**config.mk**
```make
export PLATFORM = ihp-sg13g2
export DESIGN_NAME = datapath
export DESIGN_NICKNAME = d
export VERILOG_FILES = /design/src/rtl/datapath.sv
export SDC_FILE = /design/constraint.sdc
export NUM_CORES = 1
export LEC_CHECK = 0
export BUFFER_PORTS_ARGS = -buffer_cell sg13g2_buf_1
export CAP_MARGIN = 5
export CORE_ASPECT_RATIO = 0.8
export CORE_MARGIN = 30
export CORE_UTILIZATION = 45
export CTS_CLUSTER_SIZE = 6
export DETAILED_ROUTE_END_ITERATION = 10
export PLACE_DENSITY = 0.67
export REMOVE_ABC_BUFFERS = 1
export SYNTH_ARGS = -nofsm -noshare
export SYNTH_HDL_FRONTEND = slang
export SYNTH_SLANG_ARGS = --single-unit
```
**constraint.sdc**
```tcl
create_clock -name Clock -period 8 [get_ports Clock]
set_clock_uncertainty 0.2 [all_clocks]
set_input_delay 1.6 -clock Clock [delete_from_list [all_inputs] [get_ports Clock]]
set_output_delay 1.6 -clock Clock [all_outputs]
set_load 0.05 [all_outputs]
```
**src/rtl/datapath.sv**
```systemverilog
// Single-bus CPU datapath slice: PC, IR, MAR, MDR, Y, 64-bit Z and R2/R4/R5 sharing one bus.
// All loads and bus drives come from external per-register strobes.
module datapath #(
  parameter int unsigned WIDTH = 32
) (
  input  logic               Clock,
  input  logic               Clear,
  input  logic               PC_Out,
  input  logic               ZLO_Out,
  input  logic               MDR_Out,
  input  logic               R2_Out,
  input  logic               R4_Out,
  input  logic               PC_In,
  input  logic               IR_In,
  input  logic               MAR_In,
  input  logic               MDR_In,
  input  logic               Y_In,
  input  logic               Z_In,
  input  logic               R2_In,
  input  logic               R4_In,
  input  logic               R5_In,
  input  logic               IncPC,
  input  logic               CONTROL,
  input  logic               Read,
  input  logic [WIDTH-1:0]   MData_In,
  output logic [WIDTH-1:0]   BusMuxOut,
  output logic [WIDTH-1:0]   PC_Q,
  output logic [WIDTH-1:0]   IR_Q,
  output logic [WIDTH-1:0]   MAR_Q,
  output logic [WIDTH-1:0]   MDR_Q,
  output logic [WIDTH-1:0]   Y_Q,
  output logic [2*WIDTH-1:0] Z_Q,
  output logic [WIDTH-1:0]   R2_Q,
  output logic [WIDTH-1:0]   R4_Q,
  output logic [WIDTH-1:0]   R5_Q
);

  logic [WIDTH-1:0]   pc_q, ir_q, mar_q, mdr_q, y_q, r2_q, r4_q, r5_q;
  logic [WIDTH-1:0]   pc_d, ir_d, mar_d, mdr_d, y_d, r2_d, r4_d, r5_d;
  logic [2*WIDTH-1:0] z_q, z_d;
  logic [WIDTH-1:0]   bus;
  logic [WIDTH-1:0]   alu_lo;

  // Fixed-priority bus mux; an idle bus reads as zero.
  always_comb begin
    bus = '0;
    if (PC_Out)       bus = pc_q;
    else if (ZLO_Out) bus = z_q[WIDTH-1:0];
    else if (MDR_Out) bus = mdr_q;
    else if (R2_Out)  bus = r2_q;
    else if (R4_Out)  bus = r4_q;
  end

  // Increment wins over ADD; carry out of the low word is discarded.
  always_comb begin
    alu_lo = bus;
    if (IncPC)        alu_lo = bus + WIDTH'(1);
    else if (CONTROL) alu_lo = y_q + bus;
  end

  always_comb begin
    pc_d  = PC_In  ? bus : pc_q;
    ir_d  = IR_In  ? bus : ir_q;
    mar_d = MAR_In ? bus : mar_q;
    mdr_d = mdr_q;
    if (MDR_In) mdr_d = Read ? MData_In : bus;
    y_d   = Y_In   ? bus : y_q;
    z_d   = Z_In   ? {{WIDTH{1'b0}}, alu_lo} : z_q;
    r2_d  = R2_In  ? bus : r2_q;
    r4_d  = R4_In  ? bus : r4_q;
    r5_d  = R5_In  ? bus : r5_q;
  end

  always_ff @(posedge Clock or posedge Clear) begin
    if (Clear) begin
      pc_q  <= '0;
      ir_q  <= '0;
      mar_q <= '0;
      mdr_q <= '0;
      y_q   <= '0;
      z_q   <= '0;
      r2_q  <= '0;
      r4_q  <= '0;
      r5_q  <= '0;
    end else begin
      pc_q  <= pc_d;
      ir_q  <= ir_d;
      mar_q <= mar_d;
      mdr_q <= mdr_d;
      y_q   <= y_d;
      z_q   <= z_d;
      r2_q  <= r2_d;
      r4_q  <= r4_d;
      r5_q  <= r5_d;
    end
  end

  assign BusMuxOut = bus;
  assign PC_Q      = pc_q;
  assign IR_Q      = ir_q;
  assign MAR_Q     = mar_q;
  assign MDR_Q     = mdr_q;
  assign Y_Q       = y_q;
  assign Z_Q       = z_q;
  assign R2_Q      = r2_q;
  assign R4_Q      = r4_q;
  assign R5_Q      = r5_q;

endmodule

```
==> impl_metrics.csv, run 1 <==
group,metric,value,unit
outcome,run_status,"complete, no violations",
clock_tree,clock_sinks,288,
worst_setup_path,timing.rr.end,"Z_Q[30]$_DFFE_PP0P_",
routing,ant_nets,0,
die,dieArea,93200,um^2
die,row_count,57,
grt,antenna_found_initial,0,
timing,finalCriticalPeriod,5410,ps
die,tap-cell-count,0,
logic_synthesis,synth_area_leaders,"sg13g2_dfrbpq_1 52%, sg13g2_mux2_1 16%, sg13g2_o21ai_1 3.7%",
logic_synthesis,yosys.cell_types.count,33,
logic_synthesis,synthesis.area,27000,um^2
die,placeableCoreArea,58900,um^2
clock_tree,clkTransAtPathRegs,20,ps
clock_tree,cts_max_path_buffers,3,
grt,maximum_number_of_pins_on_one_net_before_global_route_repair,9,
final_layout,num-nets-final,1958,
logic_synthesis,synth_ff_type,"sg13g2_dfrbpq_1",
worst_setup_path,start_kind,"input pin",
min_path,hold_path_startpoint,"MDR_Q[3]$_DFFE_PP0P_",
grt,grt_first_pass_wirelength,110000,um
logic_synthesis,yosysWarningCount,1,
routing,wl_metal3,39000,um
min_path,holdCritPathClass,"reg2reg",
final_layout,n_antenna_cell,0,
routing,vias,12300,
power,ir_drop,0.00299,V
timing,max_fanout_violation_count,0,
clock_tree,clkLatencyLatePin,330,ps
power,share_comb_of_total_power,33.1,%
routing,drc,0,
power,p_leak,1890,nW
worst_setup_path,criticalPathCategory,"in2out",
logic_synthesis,yosysMostFrequentCell,"sg13g2_dfrbpq_1",
final_layout,finish.instance_area,32100,um^2
grt,grt_use_total,10.7,%
logic_synthesis,netlist_top_cells_count,"288 x sg13g2_dfrbpq_1, 239 x sg13g2_mux2_1, 133 x sg13g2_buf_1",
worst_setup_path,worst_ep_arrival_time,3610,ps
place,dp.final_hpwl,64900,um
routing,drt_pre_antenna_iters,4,
logic_synthesis,avgSynthCellArea,18.7,um^2
timing,worstMarginPinSlew,471,ps
routing,metal4RoutedLength,2480,um
clock_tree,cts_setup_buffers,0,
final_layout,synthToLayoutAreaGrowth,19.0,%
place,placed_cell_area,29700,um^2
routing,avgViaCountPerCell,6.46,
timing,slew_violations,0,
routing,initialDrtViolationCount,632,
final_layout,drive_gt1_share,3.36,%
logic_synthesis,post-synth-top-area-cell,"sg13g2_dfrbpq_1",
clock_tree,tritoncts.num_buffers,57,
timing,fmax,0.185,GHz
power,cellPowerDensity,194,nW/um^2
final_layout,footprint_of_the_flip_flops_and_latches,14100,um^2
clock_tree,h-tree-depth,3,
logic_synthesis,synth_seq_area_share,52.3,%
flow_run,max_cap_viols,0,
place,routability_congestion_estimate_from_global_placement,0.609,
timing,finalCritPeriodShare,67.6,%
min_path,hold-path-cell-count,2,
timing,maxSlewHeadroom,81.2,%
worst_setup_path,worst-r2r-setup-slack,4570,ps
grt,grt_pass1_vias,12800,
worst_setup_path,endpoint_kind,"primary output",
logic_synthesis,ys_seq_elements,288,
timing,hold_vio_cnt_final,0,
power,clockPowerShare,22.6,%
worst_setup_path,r2r_cells,16,
die,floorplan.initialDensity,45.8,%
die,die_y,279,um
clock_tree,post_cts_resized,0,
final_layout,multi_input_comb_area,11100,um^2
timing,final.setup.worst_slack,2590,ps
die,chipWidth,334,um
logic_synthesis,yosys.area.top_type_share,52.3,%
worst_setup_path,rr_startpoint,"R4_Q[0]$_DFFE_PP0P_",
power,power.switching,2.19,mW
clock_tree,cts-root-buf,"sg13g2_buf_8",
timing,setup_viol_count_final,0,
min_path,holdPathEnd,"MDR_Q[3]$_DFFE_PP0P_",
routing,wl_metal2,36800,um
routing,detail_route.wl_per_cell,41.1,um
clock_tree,cts_hold_buffers,0,
place,placement.io_buffers,370,
grt,globalRoute.totalOverflow,0,
power,internal_power,4.05,mW
power,power.share.sequential,44.2,%
worst_setup_path,path_max_fanout,8,
timing,totalNegativeSetupSlack,0,ps
clock_tree,cts_tree,"done",
worst_setup_path,worst-endpoint-required,6200,ps
routing,routed_wirelength,78400,um
timing,grt_setup_unrepaired,"false",
power,switching_share,35.1,%
logic_synthesis,netlist_instances,1443,
final_layout,nFillCells,3192,
place,dpl_worst_slack,2590,ps
die,floorplan.io_pins,403,
## worst max-delay path by stage
| stage | from | endpoint | cells after the start |
|---|---|---|---|
| finish | R4_Out | BusMuxOut[16] | 8 |
| global route | R4_Out | BusMuxOut[16] | 8 |
| CTS | R4_Out | BusMuxOut[16] | 8 |
| detailed placement | R4_Out | BusMuxOut[16] | 8 |
| global placement | R4_Out | BusMuxOut[14] | 8 |
| floorplan | Clear | IR_Q[0]$_DFFE_PP0P_ | 1 |
## layout make-up
| class | instances | area share [%] |
|---|---|---|
| timing repair buffer | 547 | 12.4 |
| clock buffer | 57 | 7.44 |
| sequential | 288 | 43.9 |
| tie | 32 | 0.723 |
| multi-input combinational | 920 | 34.5 |
| inverter | 61 | 1.04 |
## registers in the layout, indices dropped and copies added, names as in the netlist
name	count
IR_Q	32
MAR_Q	32
MDR_Q	32
PC_Q	32
R2_Q	32
R4_Q	32
R5_Q	32
Y_Q	32
Z_Q	32
## through the flow
step,instances,util [%],hold slack [ps],power [mW]
floorplan,1301,-,214,4.22
global placement,1848,50.4,95.1,4.82
detailed placement,1848,50.4,99.5,4.84
CTS,1905,54.5,108,6.26
global route,1905,54.5,119,6.47
finish,1905,54.5,108,6.24
## placed cells by master (no fill, tap or decap), types with 6 or more instances in the layout
cell,netlist,layout
sg13g2_tielo,1,32
sg13g2_nand2_1,95,95
sg13g2_xnor2_1,54,54
sg13g2_mux2_1,239,239
sg13g2_a21oi_1,95,95
sg13g2_nor2b_1,18,18
sg13g2_and2_1,15,15
sg13g2_nand3_1,15,15
sg13g2_buf_1,133,547
sg13g2_a21o_1,19,19
sg13g2_nor3_1,22,22
sg13g2_buf_8,0,9
sg13g2_nand3b_1,14,14
sg13g2_o21ai_1,109,109
sg13g2_nand2b_1,15,15
sg13g2_dfrbpq_1,288,288
sg13g2_nand4_1,6,6
sg13g2_or3_1,9,9
sg13g2_nor2_1,81,81
sg13g2_or2_1,13,13
sg13g2_inv_1,60,60
sg13g2_xor2_1,13,13
sg13g2_a22oi_1,30,30
sg13g2_a221oi_1,39,39
sg13g2_buf_16,2,48
## cell families after synthesis
group | Yosys count | share of synthesized area, %
simple gates | 322 | 10.3
other cells | 1 | 0.0269
xor+xnor | 67 | 3.60
mux | 239 | 16.1
buf+inv | 234 | 6.65
flops | 288 | 52.3
compound gates | 292 | 11.1
## critical path: stages
cell,delay [ps]
sg13g2_buf_1,150
sg13g2_nor2b_1,450
sg13g2_buf_1,320
sg13g2_nand2_1,100
sg13g2_a221oi_1,310
sg13g2_buf_1,220
sg13g2_buf_1,200
sg13g2_buf_1,260
## power by group through the flow
| stage | Clock [mW] | Combinational (mW) | Sequential, mW |
|---|---|---|---|
| 2_1_floorplan | 0 | 0.750 | 3.47 |
| 3_3_place_gp | 0 | 2.06 | 2.76 |
| 3_5_place_dp | 0 | 2.08 | 2.77 |
| 4_1_cts | 1.42 | 2.08 | 2.76 |
| 5_1_grt | 1.47 | 2.20 | 2.80 |
| 6_report | 1.41 | 2.07 | 2.76 |
## layer usage
metal	track usage, %	part of all wire [%]	up-vias
Metal5	0.0691	0.22	-
Metal2	23.6	47	5869
Metal4	0.449	3.2	6
Metal1	-	-	6089
Metal3	19.0	50	342
No activity file was read; power rests on OpenSTA's default activity.
==> inputs of run 2 (changes only) <==
--- a/config.mk
+++ b/config.mk
@@ -12,7 +12,7 @@
 export CORE_UTILIZATION = 45
 export CTS_CLUSTER_SIZE = 6
 export DETAILED_ROUTE_END_ITERATION = 10
-export PLACE_DENSITY = 0.67
+export PLACE_DENSITY = 0.7
 export REMOVE_ABC_BUFFERS = 1
 export SYNTH_ARGS = -nofsm -noshare
 export SYNTH_HDL_FRONTEND = slang
==> constraint.sdc (replaced) <==
create_clock -name Clock -period 4.55 [get_ports Clock]
set_clock_uncertainty 0.2 [all_clocks]
set_input_delay 0.91 -clock Clock [delete_from_list [all_inputs] [get_ports Clock]]
set_output_delay 0.91 -clock Clock [all_outputs]
set_load 0.05 [all_outputs]
==> run 2 against run 1 <==
  * Setup slack got worse by 2000 ps
  * Clock-buffer cell count unchanged
  * Final area increased by 0.38%
  * Sequential cell count unchanged
  * Sequential share of layout area decreased by 0.17 points
  * Critical path type is now in2reg
  * Global-route usage increased by 0.30 points
  * Critical path depth increased by 10
  * Largest power group unchanged
  * Non-clock buffer count increased by 14
==> impl_metrics.csv, run 2 (synthesis gave the netlist of run 1 again) <==
group,metric,value,unit
outcome,run_status,"complete, no violations",
final_layout,commonest_non_fill_non_tap_cell_in_the_layout,"sg13g2_buf_1",
final_layout,num-nets-final,1972,
grt,grt_use_total,11.0,%
clock_tree,h-tree-depth,3,
flow_run,max_cap_viols,0,
clock_tree,cts_max_path_buffers,3,
power,ir_drop,0.00573,V
worst_setup_path,path_delay_family,"compound AO/OA/AOI/OAI gates",
power,p_leak,1880,nW
routing,avgViaCountPerCell,6.49,
die,tap-cell-count,0,
worst_setup_path,critical_path_buf_inv_count,4,
routing,drt_pre_antenna_iters,4,
final_layout,multi_input_comb_area,11100,um^2
worst_setup_path,worst_path_largest_cell_delay,370,ps
clock_tree,clkTransAtPathRegs,30,ps
worst_setup_path,worstPathCellList,"buf_1 > buf_1 > buf_1 > buf_1 > a221oi_1 > o21ai_1 > a22oi_1 > and4_1 > a221oi_1 > nand2_1 > nor3_1 > nor4_1 > o21ai_1 > a22oi_1 > xnor2_1 > a22oi_1 > xnor2_1 > mux2_1",
timing,fmax,0.250,GHz
die,chipWidth,334,um
clock_tree,tritoncts.num_buffers,57,
clock_tree,post_cts_resized,0,
power,clockPowerShare,22.6,%
die,placeableCoreArea,58900,um^2
timing,setup_viol_count_final,0,
timing,finalCriticalPeriod,4000,ps
clock_tree,clkLatencyLatePin,330,ps
final_layout,fin_util,54.7,%
die,floorplan.io_pins,403,
final_layout,synthToLayoutAreaGrowth,19.4,%
place,placement.io_buffers,370,
timing,grt_setup_unrepaired,"false",
timing,hold_vio_cnt_final,0,
power,share_comb_of_total_power,33.3,%
clock_tree,clock_sinks,288,
final_layout,drive_gt1_share,3.49,%
routing,routed_wirelength,80700,um
min_path,holdCritPathClass,"reg2reg",
worst_setup_path,critical_path.slowest_cell,"sg13g2_o21ai_1",
final_layout,nFillCells,3184,
worst_setup_path,endpoint_kind,"flip-flop",
grt,grt_first_pass_wirelength,113000,um
power,post-layout-total-power,11.0,mW
place,routability_congestion_estimate_from_global_placement,0.610,
worst_setup_path,path_max_fanout,8,
worst_setup_path,worst_ep_arrival_time,4010,ps
worst_setup_path,start_kind,"input pin",
timing,worstMarginPinSlew,611,ps
die,dieArea,93200,um^2
final_layout,n_antenna_cell,0,
die,die_y,279,um
grt,antenna_found_initial,0,
final_layout,mostFrequentLayoutCells,"558 x sg13g2_buf_1, 288 x sg13g2_dfrbpq_1, 239 x sg13g2_mux2_1, 109 x sg13g2_o21ai_1",
power,internal_power,7.12,mW
timing,finalCritPeriodShare,88.0,%
routing,detail_route.wl_per_cell,42.0,um
worst_setup_path,criticalPathCategory,"in2reg",
final_layout,footprint_of_the_flip_flops_and_latches,14100,um^2
timing,slew_violations,0,
place,dp.final_hpwl,66900,um
grt,maximum_number_of_pins_on_one_net_before_global_route_repair,9,
clock_tree,cts_tree,"done",
power,switching_share,35.4,%
die,floorplan.initialDensity,45.8,%
clock_tree,cts_hold_buffers,0,
routing,initialDrtViolationCount,709,
worst_setup_path,worst-endpoint-required,4560,ps
power,power.share.sequential,44.1,%
worst_setup_path,crit_top_cell,"sg13g2_buf_1",
clock_tree,cts_setup_buffers,0,
timing,totalNegativeSetupSlack,0,ps
timing,maxSlewHeadroom,75.6,%
clock_tree,cts-root-buf,"sg13g2_buf_8",
routing,ant_nets,0,
timing,max_fanout_violation_count,0,
routing,drc,0,
die,row_count,57,
grt,globalRoute.totalOverflow,0,
grt,grt_pass1_vias,12900,
power,power.switching,3.91,mW
routing,vias,12400,
power,cellPowerDensity,342,nW/um^2
run 2: cell count changes in the layout (fill, tap and decap cells not counted), sizes merged:
| cell | before | now |
|---|---|---|
| buf | 604 | 618 |
run 2: path summary, 6_finish.rpt:
kind,from,end,slack [ps],depth (start not counted)
worst max-delay path,MDR_Out,Z_Q[30]$_DFFE_PP0P_,550,18
worst min-delay path,PC_Q[24]$_DFFE_PP0P_,PC_Q[24]$_DFFE_PP0P_,100,2
worst max register to register,R2_Q[2]$_DFFE_PP0P_,Z_Q[30]$_DFFE_PP0P_,1390,17
worst min register to register,PC_Q[24]$_DFFE_PP0P_,PC_Q[24]$_DFFE_PP0P_,100,2
max in group asynchronous,Clear,Z_Q[0]$_DFFE_PP0P_,2240,6
min in group asynchronous,Clear,Z_Q[22]$_DFFE_PP0P_,1020,3
run 2: per-layer routing:
| metal | share of wire, % | up-vias | GRT usage, % | wire length [um] |
|---|---|---|---|---|
| Metal1 | - | 6115 | - | - |
| Metal2 | 48 | 5986 | 24.7 | 38500 |
| Metal3 | 50 | 344 | 19.7 | 40100 |
| Metal4 | 2.5 | 0 | 0.00458 | 2030 |
| Metal5 | 0 | - | 0 | 0 |
run 2: layout make-up:
| class | instances | share of cell area (%) |
|---|---|---|
| multi-input combinational | 920 | 34.4 |
| clock buffer | 57 | 7.41 |
| tie | 32 | 0.720 |
| timing repair buffer | 561 | 12.7 |
| sequential | 288 | 43.8 |
| inverter | 61 | 1.04 |
run 2: power by group through the flow:
stage                     logic, mW  clock network (mW)  registers [mW]
after floorplan                1.32                   0            6.10
after global placement         3.66                   0            4.86
after detailed placement       3.69                   0            4.88
after CTS                      3.70                2.49            4.86
after global routing           3.91                2.59            4.94
final                          3.68                2.49            4.87
run 2: per-stage QoR:
| step | setup WS, ps | hold slack (ps) | std cells | cell area [um^2] |
|---|---|---|---|---|
| 2_1_floorplan | -1630 | 214 | 1301 | 25800 |
| 3_3_place_gp | 338 | 102 | 1862 | 29900 |
| 3_5_place_dp | 256 | 105 | 1862 | 29900 |
| 4_1_cts | 610 | 112 | 1919 | 32200 |
| 5_1_grt | 284 | 121 | 1919 | 32200 |
| 6_report | 546 | 104 | 1919 | 32200 |
run 2: worst min-delay path: cells and delay by family (launching register included):
| kind | cells | cell delay, ps |
|---|---|---|
| flops | 1 | 170 |
| compound gates | 1 | 50 |
| buf+inv | 1 | 50 |
==> inputs of run 3 (changes only) <==
--- a/config.mk
+++ b/config.mk
@@ -9,10 +9,10 @@
 export CAP_MARGIN = 5
 export CORE_ASPECT_RATIO = 0.8
 export CORE_MARGIN = 30
-export CORE_UTILIZATION = 45
+export CORE_UTILIZATION = 49
 export CTS_CLUSTER_SIZE = 6
 export DETAILED_ROUTE_END_ITERATION = 10
-export PLACE_DENSITY = 0.7
+export PLACE_DENSITY = 0.75
 export REMOVE_ABC_BUFFERS = 1
 export SYNTH_ARGS = -nofsm -noshare
 export SYNTH_HDL_FRONTEND = slang
==> run 3 against run 2 <==
  * Routed wire length down 2.8%
  * Sequential cell count unchanged
  * Via count grew 0.69%
  * Clock-buffer cell count is the same
  * Critical path depth grew 2
  * Sequential share of layout area about the same
  * Hold slack got worse by 9.9 ps
  * First-iteration DRC count is 12% higher
  * Critical path type unchanged
  * Clock power about the same
==> impl_metrics.csv, run 3 (synthesis gave the netlist of run 1 again) <==
group,metric,value,unit
routing,wl_metal2,36600,um
min_path,hold_path_startpoint,"Z_Q[0]$_DFFE_PP0P_",
routing,metal4RoutedLength,3150,um
timing,maxSlewHeadroom,79.0,%
place,routability_congestion_estimate_from_global_placement,0.606,
min_path,hold-path-cell-count,2,
worst_setup_path,criticalPathCategory,"in2reg",
power,switching_share,35.2,%
clock_tree,h-tree-depth,3,
routing,detail_route.wl_per_cell,41.0,um
routing,initialDrtViolationCount,796,
timing,setup_viol_count_final,0,
worst_setup_path,rr_startpoint,"R2_Q[0]$_DFFE_PP0P_",
power,clockPowerShare,22.5,%
power,share_comb_of_total_power,33.2,%
grt,grt_pass1_vias,13000,
die,floorplan.initialDensity,49.5,%
routing,routed_wirelength,78400,um
routing,drc,0,
die,placeableCoreArea,54500,um^2
timing,grt_setup_unrepaired,"false",
worst_setup_path,worst-endpoint-required,4550,ps
timing,worstMarginPinSlew,527,ps
grt,globalRoute.totalOverflow,0,
worst_setup_path,r2r_cells,16,
final_layout,num-nets-final,1967,
routing,avgViaCountPerCell,6.55,
timing,totalNegativeSetupSlack,0,ps
timing,finalCriticalPeriod,4200,ps
worst_setup_path,path_max_fanout,8,
worst_setup_path,worst_ep_arrival_time,4210,ps
clock_tree,cts_setup_buffers,0,
die,tap-cell-count,0,
place,placement.io_buffers,370,
power,cellPowerDensity,342,nW/um^2
clock_tree,cts_hold_buffers,0,
routing,wl_metal3,38500,um
final_layout,commonest_non_fill_non_tap_cell_in_the_layout,"sg13g2_buf_1",
final_layout,finish.instance_area,32200,um^2
final_layout,drive_gt1_share,3.71,%
routing,dr.max_layer_used,"Metal5",
grt,grt_use_total,11.4,%
power,p_leak,1610,nW
place,dp.final_hpwl,64600,um
outcome,run_status,"complete, no violations",
place,placed_cell_area,29800,um^2
routing,ant_nets,0,
clock_tree,cts_max_path_buffers,3,
routing,vias,12500,
die,row_count,55,
grt,maximum_number_of_pins_on_one_net_before_global_route_repair,9,
timing,max_fanout_violation_count,0,
timing,finalCritPeriodShare,92.4,%
worst_setup_path,timing.rr.end,"Z_Q[30]$_DFFE_PP0P_",
timing,fmax,0.238,GHz
power,internal_power,7.12,mW
grt,grt_first_pass_wirelength,110000,um
timing,slew_violations,0,
die,floorplan.io_pins,403,
power,ir_drop,0.00778,V
clock_tree,clock_sinks,288,
die,die_y,270,um
final_layout,mostFrequentLayoutCells,"549 x sg13g2_buf_1, 288 x sg13g2_dfrbpq_1, 239 x sg13g2_mux2_1, 109 x sg13g2_o21ai_1",
final_layout,n_antenna_cell,0,
die,chipWidth,322,um
power,power.switching,3.88,mW
clock_tree,post_cts_resized,0,
timing,hold_vio_cnt_final,0,
flow_run,max_cap_viols,0,
min_path,holdCritPathClass,"reg2reg",
clock_tree,cts-root-buf,"sg13g2_buf_8",
clock_tree,clkTransAtPathRegs,20,ps
clock_tree,cts_tree,"done",
clock_tree,clkLatencyLatePin,330,ps
worst_setup_path,endpoint_kind,"flip-flop",
worst_setup_path,start_kind,"input pin",
die,dieArea,87000,um^2
worst_setup_path,worst-r2r-setup-slack,1140,ps
power,power.share.sequential,44.2,%
routing,drt_pre_antenna_iters,5,
grt,antenna_found_initial,0,
final_layout,synthToLayoutAreaGrowth,19.3,%
min_path,holdPathEnd,"Z_Q[0]$_DFFE_PP0P_",
clock_tree,tritoncts.num_buffers,57,
run 3: cell types whose count changed in the layout (fill, tap and decap cells not counted), sizes merged:
| cell | change |
|---|---|
| buf | -5 |
run 3: worst max-delay path by stage:
stage	start	endpoint
5_1_grt	ZLO_Out	Z_Q[30]$_DFFE_PP0P_
4_1_cts	ZLO_Out	Z_Q[30]$_DFFE_PP0P_
3_3_place_gp	ZLO_Out	Z_Q[30]$_DFFE_PP0P_
2_1_floorplan	Clear	IR_Q[0]$_DFFE_PP0P_
6_report	ZLO_Out	Z_Q[30]$_DFFE_PP0P_
3_5_place_dp	ZLO_Out	Z_Q[30]$_DFFE_PP0P_
run 3: final cells by class:
class | instances | area [um^2]
inverter | 61 | 334
clock buffer | 57 | 2390
timing repair buffer | 556 | 4060
sequential | 288 | 14100
fill | 2778 | 22300
tie | 32 | 232
multi-input combinational | 920 | 11100
run 3: critical path, cell delays in order:
cell             delay (ps)
sg13g2_buf_1            200
sg13g2_buf_1            220
sg13g2_buf_1            180
sg13g2_buf_1            190
sg13g2_buf_1            230
sg13g2_a221oi_1         100
sg13g2_o21ai_1          370
sg13g2_o21ai_1          170
sg13g2_o21ai_1          150
sg13g2_a21oi_1           90
sg13g2_a221oi_1         140
sg13g2_nand2_1          140
sg13g2_nor3_1           280
sg13g2_nor4_1           140
sg13g2_o21ai_1          120
sg13g2_a22oi_1          130
sg13g2_xnor2_1          120
sg13g2_a22oi_1          100
sg13g2_xnor2_1          120
sg13g2_mux2_1           110
run 3: power by group through the flow:
| stage | Clock, mW | Combinational [mW] | Sequential (mW) |
|---|---|---|---|
| 2_1_floorplan | 0 | 1.32 | 6.10 |
| 3_3_place_gp | 0 | 3.62 | 4.85 |
| 3_5_place_dp | 0 | 3.66 | 4.88 |
| 4_1_cts | 2.48 | 3.67 | 4.86 |
| 5_1_grt | 2.57 | 3.87 | 4.94 |
| 6_report | 2.48 | 3.66 | 4.87 |
run 3: layer usage:
metal	GRT usage, %	vias to the layer above
Metal5	0.0829	-
Metal4	0.302	6
Metal3	20.2	447
Metal2	25.5	5988
Metal1	-	6090
run 3: through the flow:
step / setup slack, ps / power [mW] / util, % / hold WS, ps / instances
final: 345 / 11.0 / 59.1 / 94.4 / 1914
after global routing: 71.3 / 11.4 / 59.1 / 120 / 1914
after CTS: 442 / 11.0 / 59.1 / 96.3 / 1914
after detailed placement: 114 / 8.54 / 54.7 / 89.7 / 1857
after global placement: 224 / 8.47 / 54.7 / 90.2 / 1857
after floorplan: -1630 / 7.41 / - / 214 / 1301
